[config.mk]
export PLATFORM = asap7
export DESIGN_NAME = stage_f_flat
export DESIGN_NICKNAME = d
export VERILOG_FILES = /design/src/rtl/stage_f_if.sv /design/src/rtl/stage_f.sv /design/src/flat_wrapper.sv
export SDC_FILE = /design/constraint.sdc
export NUM_CORES = 1
export LEC_CHECK = 0
export ABC_AREA = 1
export BUFFER_PORTS_ARGS = -buffer_cell BUFx3_ASAP7_75t_R
export CORE_MARGIN = 1
export CORE_UTILIZATION = 50
export CORNER = WC
export CTS_BUF_LIST = BUFx16f_ASAP7_75t_R
export DETAILED_ROUTE_END_ITERATION = 6
export PLACE_DENSITY = 0.76
export REMOVE_ABC_BUFFERS = 1
export SLEW_MARGIN = 25
export SYNTH_ARGS = -nofsm -noshare
export SYNTH_HDL_FRONTEND = slang
export SYNTH_SLANG_ARGS = --single-unit
[constraint.sdc]
# times in ps, capacitances in fF
create_clock -name clk_i -period 420 [get_ports clk_i]
set_clock_uncertainty 15 [all_clocks]
set_input_delay 21 -clock clk_i [delete_from_list [all_inputs] [get_ports clk_i]]
set_output_delay 21 -clock clk_i [all_outputs]
set_load 1 [all_outputs]
[src/rtl/stage_f_if.sv]
// Fetch-stage signal bundle: instruction bus, decode hand-off and execute redirect.
// master = stage_f itself, slave = the surrounding bus/decode/execute environment.
interface stage_f_if;
  logic [63:0] i_adr_o;
  logic        i_cyc_o;
  logic        i_stb_o;
  logic        i_ack_i;
  logic [31:0] i_dat_i;
  logic        f_ack_o;
  logic [31:0] f_dat_o;
  logic [63:0] f_pc_o;
  logic        x_jmp_i;
  logic [63:0] x_pc_i;

  modport master (
    output i_adr_o, i_cyc_o, i_stb_o, f_ack_o, f_dat_o, f_pc_o,
    input  i_ack_i, i_dat_i, x_jmp_i, x_pc_i
  );

  modport slave (
    input  i_adr_o, i_cyc_o, i_stb_o, f_ack_o, f_dat_o, f_pc_o,
    output i_ack_i, i_dat_i, x_jmp_i, x_pc_i
  );
endinterface

[src/rtl/stage_f.sv]
// Instruction fetch stage: owns the PC, runs Wishbone-classic reads and hands
// words to decode; redirects drop any stale word still in flight.
module stage_f #(
  parameter logic [63:0] RESET_PC = 64'hFFFF_FFFF_FFFF_FF00
) (
  input  logic              clk_i,
  input  logic              reset_i,
  stage_f_if.master         bus,
  output logic [1:0]        dbg_state_o
);
  // Bus handshake: a read completes on the edge where cyc/stb and i_ack_i are
  // both high; the address is held unchanged from strobe to ack.

  typedef enum logic [1:0] {
    IDLE    = 2'd0,
    FETCH   = 2'd1,
    DISCARD = 2'd2
  } state_e;

  localparam logic [31:0] NOP = 32'h0000_0013;

  state_e      state_q, state_d;
  logic [63:0] pc_q, pc_d;
  logic [63:0] tgt_q, tgt_d;
  logic        f_ack_q, f_ack_d;
  logic [31:0] f_dat_q, f_dat_d;
  logic [63:0] f_pc_q, f_pc_d;
  logic [63:0] jmp_pc;

  assign jmp_pc = {bus.x_pc_i[63:2], 2'b00};

  always_ff @(posedge clk_i) begin
    if (reset_i) begin
      state_q <= IDLE;
      pc_q    <= RESET_PC;
      tgt_q   <= RESET_PC;
      f_ack_q <= 1'b0;
      f_dat_q <= NOP;
      f_pc_q  <= RESET_PC;
    end else begin
      state_q <= state_d;
      pc_q    <= pc_d;
      tgt_q   <= tgt_d;
      f_ack_q <= f_ack_d;
      f_dat_q <= f_dat_d;
      f_pc_q  <= f_pc_d;
    end
  end

  always_comb begin
    state_d = state_q;
    pc_d    = pc_q;
    tgt_d   = tgt_q;
    f_ack_d = 1'b0;
    f_dat_d = f_dat_q;
    f_pc_d  = f_pc_q;
    case (state_q)
      IDLE: begin
        state_d = FETCH;
        if (bus.x_jmp_i) pc_d = jmp_pc;
      end
      FETCH: begin
        if (bus.i_ack_i) begin
          if (bus.x_jmp_i) begin
            pc_d = jmp_pc;
          end else begin
            f_ack_d = 1'b1;
            f_dat_d = bus.i_dat_i;
            f_pc_d  = pc_q;
            pc_d    = pc_q + 64'd4;
          end
        end else if (bus.x_jmp_i) begin
          // Cannot retarget mid-cycle: park the target until the old read acks.
          tgt_d   = jmp_pc;
          state_d = DISCARD;
        end
      end
      DISCARD: begin
        if (bus.i_ack_i) begin
          pc_d    = bus.x_jmp_i ? jmp_pc : tgt_q;
          state_d = FETCH;
        end else if (bus.x_jmp_i) begin
          tgt_d = jmp_pc;
        end
      end
      default: state_d = IDLE;
    endcase
  end

  assign bus.i_adr_o = pc_q;
  assign bus.i_cyc_o = (state_q != IDLE);
  assign bus.i_stb_o = (state_q != IDLE);
  assign bus.f_ack_o = f_ack_q;
  assign bus.f_dat_o = f_dat_q;
  assign bus.f_pc_o  = f_pc_q;
  assign dbg_state_o = state_q;
endmodule

[src/flat_wrapper.sv]
// flat-port wrapper written by rule: the top's interface ports become plain ports
module stage_f_flat 
#(
  parameter logic [63:0] RESET_PC = 64'hFFFF_FFFF_FFFF_FF00
)
  (clk_i, reset_i, dbg_state_o, bus_i_adr_o, bus_i_cyc_o, bus_i_stb_o, bus_f_ack_o, bus_f_dat_o, bus_f_pc_o, bus_i_ack_i, bus_i_dat_i, bus_x_jmp_i, bus_x_pc_i);
  stage_f_if bus_i ();
  input  logic clk_i;
  input  logic reset_i;
  output logic [1:0] dbg_state_o;
  output wire logic [$bits(bus_i.i_adr_o)-1:0] bus_i_adr_o;
  output wire logic [$bits(bus_i.i_cyc_o)-1:0] bus_i_cyc_o;
  output wire logic [$bits(bus_i.i_stb_o)-1:0] bus_i_stb_o;
  output wire logic [$bits(bus_i.f_ack_o)-1:0] bus_f_ack_o;
  output wire logic [$bits(bus_i.f_dat_o)-1:0] bus_f_dat_o;
  output wire logic [$bits(bus_i.f_pc_o)-1:0] bus_f_pc_o;
  input wire logic [$bits(bus_i.i_ack_i)-1:0] bus_i_ack_i;
  input wire logic [$bits(bus_i.i_dat_i)-1:0] bus_i_dat_i;
  input wire logic [$bits(bus_i.x_jmp_i)-1:0] bus_x_jmp_i;
  input wire logic [$bits(bus_i.x_pc_i)-1:0] bus_x_pc_i;
  assign bus_i_adr_o = bus_i.i_adr_o;
  assign bus_i_cyc_o = bus_i.i_cyc_o;
  assign bus_i_stb_o = bus_i.i_stb_o;
  assign bus_f_ack_o = bus_i.f_ack_o;
  assign bus_f_dat_o = bus_i.f_dat_o;
  assign bus_f_pc_o = bus_i.f_pc_o;
  assign bus_i.i_ack_i = bus_i_ack_i;
  assign bus_i.i_dat_i = bus_i_dat_i;
  assign bus_i.x_jmp_i = bus_x_jmp_i;
  assign bus_i.x_pc_i = bus_x_pc_i;
  stage_f #(.RESET_PC(RESET_PC)) u_core (.clk_i(clk_i), .reset_i(reset_i), .bus(bus_i), .dbg_state_o(dbg_state_o));
endmodule
==> results of run 1 <==
## flip-flops by register name, summed over array words and instances (netlist names)
signal,cells
u_core.bus.f_pc_o,64
u_core.bus.f_ack_o,1
u_core.bus.f_dat_o,32
u_core.bus.i_adr_o,64
u_core.tgt_q,64
u_core.dbg_state_o,2
## cell families (layout without fill, tap and decap cells)
group,count (synthesis),in the layout,synth area share [%]
AOI/OAI and AO/OA,721,721,37.9
buffers and inverters,362,915,10.1
xor gates and xnor gates,14,14,1.14
DFF,227,227,33.3
and+or+nand+nor,386,386,17.6
## layer usage
| layer | up-vias | GRT usage (%) |
|---|---|---|
| M1 | 6680 | - |
| M2 | 9334 | 29.8 |
| M3 | 1080 | 27.8 |
| M4 | 157 | 3.04 |
| M5 | 0 | 2.07 |
| M6 | 0 | 0 |
| M7 | - | 0 |
## worst max-delay path by stage
| stage | startpoint | to | slack (ps) | cells after the start |
|---|---|---|---|---|
| after detailed placement | u_core.bus.i_adr_o[3] | u_core.bus.i_adr_o[51] | -29 | 10 |
| after floorplan | bus_x_jmp_i | u_core.bus.i_adr_o[3] | -620 | 6 |
| after global placement | u_core.bus.i_adr_o[2] | u_core.bus.i_adr_o[36] | -22 | 11 |
| final | u_core.bus.i_adr_o[2] | u_core.bus.i_adr_o[36] | -36 | 11 |
| after global routing | u_core.bus.i_adr_o[2] | u_core.bus.i_adr_o[36] | -47 | 11 |
| after CTS | u_core.bus.i_adr_o[3] | u_core.bus.i_adr_o[36] | -23 | 11 |
## cell usage after synthesis (4+ instances only)
library cell  number
DFFHQNx1         227
NOR2x1           146
INVx2              4
AO21x1           276
BUFx2             86
OR2x2              4
AND2x2            92
BUFx4f             5
NOR2x2             6
NAND2x1          108
XOR2x2            13
OA211x2            5
AOI21x1           52
AO22x1            60
NAND2x2            8
OA21x2           146
OAI21x1          172
INVx1            240
BUFx3             22
OR3x1              4
AND3x1            12
## through the flow
step | setup WS [ps] | std cells | util (%) | cell area [um^2] | power (mW)
2_1_floorplan | -620 | 1593 | - | 189 | 0.931
6_report | -35.8 | 2409 | 65.6 | 257 | 1.49
5_1_grt | -47.3 | 2409 | 65.6 | 257 | 1.53
3_3_place_gp | -21.7 | 2178 | 59.4 | 233 | 1.06
4_1_cts | -23.0 | 2398 | 64.9 | 254 | 1.48
3_5_place_dp | -28.7 | 2178 | 59.4 | 233 | 1.07
## final cells by class
type	count	area (um^2)	share of cell area [%]
multi-input combinational	1121	115	44.7
timing repair buffer	645	55.0	21.4
clock buffer	16	5.13	2.00
sequential	227	66.2	25.8
tap	146	4.26	1.66
clock inverter	9	0.510	0.199
inverter	245	11.1	4.31
## power breakdown
| group | switching (mW) | internal (mW) | total (mW) |
|---|---|---|---|
| combinational | 0.255 | 0.242 | 0.500 |
| clock | 0.185 | 0.210 | 0.395 |
| sequential | 0.0301 | 0.563 | 0.594 |
| total | 0.471 | 1.01 | 1.49 |
## worst reg2reg max path, stage by stage, from the launching register on
cell and delay [ps]:
DFFHQNx1 93, NOR2x2 35, NAND2x2 39, BUFx3 39
NOR2x2 21, NAND2x2 31, NOR2x2 31, NAND2x2 24
XOR2x2 43, OAI21x1 20, AOI21x1 22, OAI21x1 20
## what timing repair did
action	CTS	global route
hold buffers	183	1
setup buffers	12	11
endpoints found under the hold margin	104	1
setup endpoints to repair	46	126
pin swaps	61	69
gates resized for setup	37	48
## placed cells by master, fill, tap and decap left out, types with 17 or more instances in the layout
cell type  Yosys  final
NAND2x1      108    100
OA21x2       146    146
AND2x2        92     83
NOR2x1       146    135
AO22x1        60     58
AO21x1       276    276
AOI21x1       52     52
BUFx6f         1     37
INVx1        240    234
NOR2x2         6     17
DFFHQNx1     227    227
OAI21x1      172    172
BUFx2         86    298
BUFx3         22    299
==> key figures, run 1 <==
Global routing
  – Largest net degree at the start of global routing: 90
  – Vias in the first global route: 16,200
  – Remaining global-route overflow: 0
  – Global-route wire length before repair: 8220 um
  – Total Routing Usage GR: 13.0%

Route
  – Routed M4 length: about 580 um
  – DR iter-0 viols: 282
  – Routed wl M3: 2680 um
  – Remaining DRCs: 0
  – Final ANT Viol Nets: 0
  – M2 wire length: 1930 um
  – WL final: 5330 um
  – Top layer in use: M5
  – Drt first pass iters: 4
  – Routed vias: approximately 17,000
  – Wire per inst: between 2 and 2.5 um
  – Routed vias/inst: 7.16

Synthesis
  – Yosys reg bits: around 230
  – Mapped Cells: 1,710
  – Synth cell types: 34
  – Synth area leaders: DFFHQNx1 33%, AO21x1 12%, OAI21x1 10%
  – Seq/Total Area, Yosys: 33.3%
  – Synth top area share: 33.3%
  – Ys Warns: 1
  – Syn_area_per_cell: 0.116 um^2
  – Mapped Area: 199 um^2
  – Post-synth ARST share: 0%
  – Cell taking the most area after synthesis: DFFHQNx1
  – Main flop type after synthesis: DFFHQNx1

STA
  – Slew HR: 31.6%
  – Final period util: 109%
  – Fin worst setup slack: -35.8 ps
  – Min Tclk post-route: between 400 and 500 ps
  – RSZ-0062 raised after global routing: true
  – Setup Viol. Count Final: 53
  – Worst-Margin Slew: approximately 220 ps
  – Slew Viols, Final: 0
  – Hold Vio Cnt, Final: 0
  – Minimum hold slack: between 2 and 3 ps
  – Maximum clock frequency: 2190 MHz
  – TNS Setup: -892 ps

Finish
  – # fillers: 1,988
  – Share of post-route cells with drive strength above 1: 43.6%
  – Layout Nets: 2,355
  – Area Overhead vs Synth: 29.3%
  – Antenna fix cells: 0

Run
  – Max-cap violations: 0

Floorplan
  – Rows: 73
  – Die area: 481 um^2
  – Die height: 21.9 um
  – Die W: 21.9 um
  – Core area: 392 um^2
  – Starting density of the core: 50.7%
  – # IOs: 265

Pwr
  – VDD IR-drop max: around 2.9 mV
  – Pwr dens: 5790 nW/um^2
  – P_leak: around 3300 nW

Place
  – Detailed placement HPWL: 3880 um
  – Input/output buffers: 262
  – Gp weighted congestion: 0.601

CTS
  – Bufs on Longest Clock Path: 3
  – H-tree levels: 1
  – Clock root buffer: BUFx16f
  – CTS tree: done
  – CTS Sinks: 227
  – Clk pin slew, worst setup/hold paths: about 25 ps
  – CTS Buf Count: 15
  – Clk Latency, worst-skew pair: 96 ps

Worst setup path
  – Worst r2r src: u_core.bus.i_adr_o[2]
  – Slowest cell delay on critical path: a little over 90 ps
  – Worst reg2reg setup slack: -36 ps
  – Delay-heaviest family, CP: simple AND/OR/NAND/NOR gates
  – Crit start category: flop
  – CP max FO: 4
  – Crit Path Category: reg2reg
  – Buf/Inv on CP: 1
  – CP Data Arrival Time: a little over 500 ps
  – Worst Path Required: 478 ps
  – Slowest CP cell: DFFHQNx1
  – CP cell instances: NOR2x2 -> NAND2x2 -> BUFx3 -> NOR2x2 -> NAND2x2 -> NOR2x2 -> NAND2x2 -> XOR2x2 -> OAI21x1 -> AOI21x1 -> OAI21x1
  – Reg2Reg Depth: 11
  – Worst R2R End: u_core.bus.i_adr_o[36]
  – Kind of end point of the critical path: flop

Outcome
  – Outcome: complete, but fails checks
  – Failing checks: setup timing

Min path
  – Hold path endpoint: u_core.bus.i_adr_o[59]
  – Worst hold path stage count: 5
  – Min-delay src: bus_x_pc_i[59]
  – Hold WC Path Type: in2reg
No activity file was read; power rests on OpenSTA's default activity.
==> inputs of run 2 (changes only) <==
--- a/config.mk
+++ b/config.mk
@@ -12,6 +12,7 @@
 export CORNER = WC
 export CTS_BUF_LIST = BUFx16f_ASAP7_75t_R
 export DETAILED_ROUTE_END_ITERATION = 6
+export MAX_ROUTING_LAYER = M5
 export PLACE_DENSITY = 0.76
 export REMOVE_ABC_BUFFERS = 1
 export SLEW_MARGIN = 25
==> key figures, run 2 (same netlist as run 1, synthesis figures left out) <==
Place
  – Detailed placement HPWL: 3890 um (+0.42%)
  – Input/output buffers: 262 (unchanged)
  – Gp weighted congestion: 0.685 (+14%)

Floorplan
  – Die area: 481 um^2 (unchanged)
  – Die height: 21.9 um (unchanged)
  – Starting density of the core: 50.7% (unchanged)
  – # IOs: 265 (unchanged)
  – Core area: 392 um^2 (unchanged)
  – Rows: 73 (unchanged)
  – Die W: 21.9 um (unchanged)

Min path
  – Hold WC Path Type: in2reg
  – Worst hold path stage count: 5 (unchanged)

Run
  – Max-cap violations: 0 (unchanged)

Global routing
  – Global Route M3 Usage: 27.7% (-0.081 points)
  – M4 Track Usage GR: 2.43% (-0.61 points)
  – Vias in the first global route: 16,100 (-0.54%)
  – Global-route wire length before repair: 8230 um (+0.15%)
  – Total Routing Usage GR: 17.0% (+4.0 points)
  – Remaining global-route overflow: 0 (unchanged)
  – Routing usage on M2: 30.3% (+0.50 points)
  – Largest net degree at the start of global routing: 90 (unchanged)
  – Grt peak-use layer: M2

Route
  – Final ANT Viol Nets: 0 (unchanged)
  – Wire per inst: 2.24 um (+1.1%)
  – Routed vias: 17,300 (+0.15%)
  – Routed vias/inst: 7.20 (+0.48%)
  – DR iter-0 viols: 284 (+0.71%)
  – WL final: 5370 um (+0.77%)
  – Drt first pass iters: 3 (-1)
  – Remaining DRCs: 0 (unchanged)

Worst setup path
  – Reg2Reg Depth: 11 (unchanged)
  – CP Data Arrival Time: 502 ps (-11 ps)
  – Worst Path Required: 476 ps (about the same)
  – Crit Path Category: reg2reg
  – Crit start category: flop
  – Kind of end point of the critical path: flop
  – CP max FO: 4 (unchanged)

Finish
  – Layout Nets: 2,347 (-0.34%)
  – Area of the multi-input gates: 115 um^2 (about the same)
  – Share of post-route cells with drive strength above 1: 43.5% (-0.11 points)
  – Area Overhead vs Synth: 29.6%
  – Storage cell area: 66.2 um^2 (unchanged)
  – Commonest non-fill, non-tap cells in the layout: 299 x BUFx3, 287 x BUFx2, 276 x AO21x1, 235 x INVx1, 227 x DFFHQNx1
  – Antenna fix cells: 0 (unchanged)
  – Most common cell after layout, fill and taps aside: BUFx3
  – Core Util, Final: 65.7% (+0.16 points)
  – # fillers: 2,021 (+1.7%)

Pwr
  – Pwr dens: 5790 nW/um^2 (about the same)
  – VDD IR-drop max: 3.24 mV (+13%)
  – P_leak: 3370 nW (+0.64%)

STA
  – Setup Viol. Count Final: 46 (-13%)
  – Fin worst setup slack: -26.2 ps (+9.61 ps)
  – Slew Viols, Final: 0 (unchanged)
  – Worst-Margin Slew: 213 ps (-5.61 ps)
  – Final period util: 106% (-2.3 points)
  – Min Tclk post-route: 446 ps (-9.61 ps)
  – Minimum hold slack: 1.50 ps (-1.02 ps)
  – TNS Setup: -595 ps (+298 ps)
  – Hold Vio Cnt, Final: 0 (unchanged)
  – Slew HR: 33.4% (+1.8 points)
  – RSZ-0062 raised after global routing: true
  – Maximum clock frequency: 2240 MHz (+2.2%)

CTS
  – Clock root buffer: BUFx16f
  – CTS tree: done
  – Bufs on Longest Clock Path: 3 (unchanged)
  – Clk pin slew, worst setup/hold paths: 23 ps (-2 ps)
  – Clk Latency, worst-skew pair: 94 ps (-2 ps)
  – CTS Buf Count: 15 (unchanged)
  – H-tree levels: 1 (unchanged)
  – CTS Sinks: 227 (unchanged)

Outcome
  – Outcome: complete, but fails checks
  – Failing checks: setup timing
-- run 2: final cells by class --
cell class | count | area share [%]
clock buffer | 16 | 1.99
clock inverter | 9 | 0.198
inverter | 245 | 4.33
multi-input combinational | 1121 | 44.6
sequential | 227 | 25.7
tap | 146 | 1.65
timing repair buffer | 636 | 21.5
timing repair inverter | 1 | 0.0396
-- run 2: path summary, 6_finish.rpt --
| check | end | slack (ps) | start |
|---|---|---|---|
| setup / recovery | u_core.bus.i_adr_o[36] | -26 | u_core.bus.i_adr_o[3] |
| hold / removal | u_core.bus.i_adr_o[49] | 2 | bus_x_pc_i[49] |
| setup reg to reg | u_core.bus.i_adr_o[36] | -26 | u_core.bus.i_adr_o[3] |
| hold reg to reg | u_core.tgt_q[1] | 75 | u_core.tgt_q[1] |
-- run 2: power by group --
part / internal (mW) / switching (mW) / total, mW / leakage, nW
combinational: 0.245 / 0.256 / 0.504 / 2530
clock: 0.210 / 0.183 / 0.393 / 119
sequential: 0.563 / 0.0301 / 0.594 / 718
total: 1.02 / 0.469 / 1.49 / 3370
-- run 2: routing by layer --
metal	wire length (um)	vias up
M3	2680	1166
M7	0	-
M6	0	0
M1	-	6664
M2	1990	9308
M5	160	0
M4	535	139
-- run 2: worst max-delay path, cell delays in order, from the launching register on --
cell,delay (ps)
DFFHQNx1,93
NOR2x2,32
NAND2x2,36
BUFx3,38
NOR2x2,20
NAND2x2,35
NOR2x2,28
NAND2x2,23
XOR2x2,44
OAI21x1,20
AOI21x1,18
OAI21x1,19
-- run 2: repair_timing --
| item | CTS | global route |
|---|---|---|
| pin swaps | 66 | 35 |
| hold buffers | 172 | 0 |
| resized for setup | 33 | 62 |
| endpoints found under the setup margin | 51 | 133 |
| cloned | 0 | 3 |
| endpoints found under the hold margin | 98 | 0 |
| setup buffers | 13 | 12 |
-- run 2: stage by stage --
step / area, um^2 / total power [mW] / instances / setup WS, ps
6_report: 258 / 1.49 / 2401 / -26.2
5_1_grt: 258 / 1.53 / 2401 / -40.3
4_1_cts: 254 / 1.48 / 2387 / -24.9
3_5_place_dp: 233 / 1.07 / 2177 / -29.6
3_3_place_gp: 233 / 1.06 / 2177 / -19.4
2_1_floorplan: 189 / 0.931 / 1593 / -620
==> inputs of run 3 (changes only) <==
--- a/config.mk
+++ b/config.mk
@@ -10,7 +10,6 @@
 export CORE_MARGIN = 1
 export CORE_UTILIZATION = 50
 export CORNER = WC
-export CTS_BUF_LIST = BUFx16f_ASAP7_75t_R
 export DETAILED_ROUTE_END_ITERATION = 6
 export MAX_ROUTING_LAYER = M5
 export PLACE_DENSITY = 0.76
==> key figures, run 3 (same netlist as run 1, synthesis figures left out) <==
STA
  – Fin worst setup slack: -33.1 ps (-6.90 ps)
  – Min Tclk post-route: 453 ps (+6.90 ps)
  – Maximum clock frequency: 2210 MHz (-1.5%)
  – RSZ-0062 raised after global routing: true
  – Slew Viols, Final: 0 (unchanged)
  – Final period util: 108% (+1.6 points)
  – Slew HR: 33.8% (+0.42 points)
  – Hold Vio Cnt, Final: 0 (unchanged)
  – Setup Viol. Count Final: 50 (+8.7%)
  – Worst-Margin Slew: 212 ps (-1.35 ps)
  – Minimum hold slack: 11.3 ps (+9.78 ps)

Global routing
  – Global Route M3 Usage: 30.5% (+2.8 points)
  – Routing usage on M2: 32.3% (+2.0 points)
  – M4 Track Usage GR: 2.76% (+0.33 points)
  – Grt peak-use layer: M2
  – Total Routing Usage GR: 18.4% (+1.4 points)
  – Remaining global-route overflow: 0 (unchanged)
  – Vias in the first global route: 17,700 (+9.6%)
  – Global-route wire length before repair: 8940 um (+8.7%)
  – Largest net degree at the start of global routing: 90 (unchanged)

Pwr
  – P_leak: 3580 nW (+6.3%)
  – VDD IR-drop max: 2.41 mV (-26%)
  – Pwr dens: 5610 nW/um^2 (-3.1%)

Worst setup path
  – CP Data Arrival Time: 559 ps (+56 ps)
  – CP max FO: 4 (unchanged)
  – Slowest cell delay on critical path: 91 ps (about the same)
  – Worst Path Required: 525 ps (+49 ps)
  – Delay-heaviest family, CP: simple AND/OR/NAND/NOR gates
  – CP cell instances: NOR2x2 -> NAND2x2 -> BUFx3 -> NOR2x2 -> NAND2x2 -> NOR2x2 -> NAND2x2 -> XOR2x2 -> OAI21x1 -> AOI21x1 -> OAI21x1
  – Kind of end point of the critical path: flop
  – Buf/Inv on CP: 1 (unchanged)
  – Crit start category: flop
  – Crit Path Category: reg2reg
  – Slowest CP cell: DFFHQNx1

Place
  – Place WS: -29.6 ps (unchanged)
  – Detailed placement HPWL: 3890 um (unchanged)
  – Input/output buffers: 262 (unchanged)
  – Gp weighted congestion: 0.685 (unchanged)

Floorplan
  – Die area: 481 um^2 (unchanged)
  – Die W: 21.9 um (unchanged)
  – # IOs: 265 (unchanged)
  – Starting density of the core: 50.7% (unchanged)
  – Die height: 21.9 um (unchanged)
  – Core area: 392 um^2 (unchanged)
  – Rows: 73 (unchanged)

CTS
  – Clk pin slew, worst setup/hold paths: 23 ps (about the same)
  – Bufs on Longest Clock Path: 3 (unchanged)
  – H-tree levels: 1 (unchanged)
  – Clk Latency, worst-skew pair: 150 ps (+56 ps)
  – CTS Buf Count: 29 (+14)
  – Clock root buffer: BUFx4
  – CTS Sinks: 227 (unchanged)
  – CTS tree: done

Outcome
  – Failing checks: setup timing
  – Outcome: complete, but fails checks

Route
  – Routed vias/inst: 6.97 (-3.1%)
  – Drt first pass iters: 4 (+1)
  – Wire per inst: 2.16 um (-3.4%)
  – WL final: 5750 um (+7.0%)
  – Remaining DRCs: 0 (unchanged)
  – DR iter-0 viols: 263 (-7.4%)
  – Routed vias: 18,600 (+7.4%)
  – Final ANT Viol Nets: 0 (unchanged)

Min path
  – Hold WC Path Type: in2reg

Finish
  – Most common cell after layout, fill and taps aside: BUFx2
  – Area Overhead vs Synth: 38.9%
  – Layout Nets: 2,599 (+11%)
  – Commonest non-fill, non-tap cells in the layout: 524 x BUFx2, 308 x BUFx3, 276 x AO21x1, 227 x DFFHQNx1, 220 x INVx1
  – Share of post-route cells with drive strength above 1: 50.1% (+6.7 points)
  – Antenna fix cells: 0 (unchanged)

Run
  – Max-cap violations: 0 (unchanged)
-- run 3: final cells by class --
cell class	instances	area, um^2
fillers	1903	116
multi-input cells	1121	115
repair buffers	875	72.4
flip-flops and latches	227	66.2
inverters	245	11.3
clock buffers	46	6.79
well taps	146	4.26
clock inverters	1	0.0729
-- run 3: worst paths after layout --
check / slack (ps) / endpoint / depth (start not counted) / from
worst max-delay path: -33 / u_core.bus.i_adr_o[36] / 11 / u_core.bus.i_adr_o[2]
worst min register to register: 75 / u_core.tgt_q[1] / 2 / u_core.tgt_q[1]
worst min-delay path: 11 / u_core.tgt_q[7] / 6 / bus_x_pc_i[7]
worst max register to register: -33 / u_core.bus.i_adr_o[36] / 11 / u_core.bus.i_adr_o[2]
-- run 3: per-layer routing --
layer | vias to the layer above | routed length (um)
M5 | 0 | 132
M6 | 0 | 0
M2 | 9949 | 2090
M3 | 1270 | 2890
M1 | 7177 | -
M7 | - | 0
M4 | 163 | 629
-- run 3: worst register-to-register path, stage delays in order (launching register included) --
cell and delay, ps:
DFFHQNx1 91, NOR2x2 34, NAND2x2 38, BUFx3 39, NOR2x2 20, NAND2x2 34
NOR2x2 29, NAND2x2 23, XOR2x2 44, OAI21x1 20, AOI21x1 19, OAI21x1 19
-- run 3: what timing repair did --
action | 4_1_cts | 5_1_grt
pin swaps | 77 | 69
cloned | 1 | 0
hold endpoints to repair | 198 | 6
setup buffers | 15 | 8
hold buffers | 410 | 6
setup endpoints to repair | 70 | 82
gates resized for setup | 62 | 59
-- run 3: power by group --
group	leakage, nW	switching (mW)	internal [mW]	total (mW)
Clock	125	0.183	0.235	0.418
Sequential	718	0.0308	0.563	0.594
Combinational	2740	0.267	0.268	0.538
Total	3580	0.480	1.07	1.55
-- run 3: through the flow --
stage	instance area (um^2)	setup TNS, ps	std cells	total power [mW]	utilization (%)
floorplan	189	-92400	1593	0.931	-
global placement	233	-251	2177	1.06	59.4
detailed placement	233	-563	2177	1.07	59.4
CTS	273	-726	2649	1.54	69.8
global route	276	-1553	2661	1.60	70.5
finish	276	-832	2661	1.55	70.5
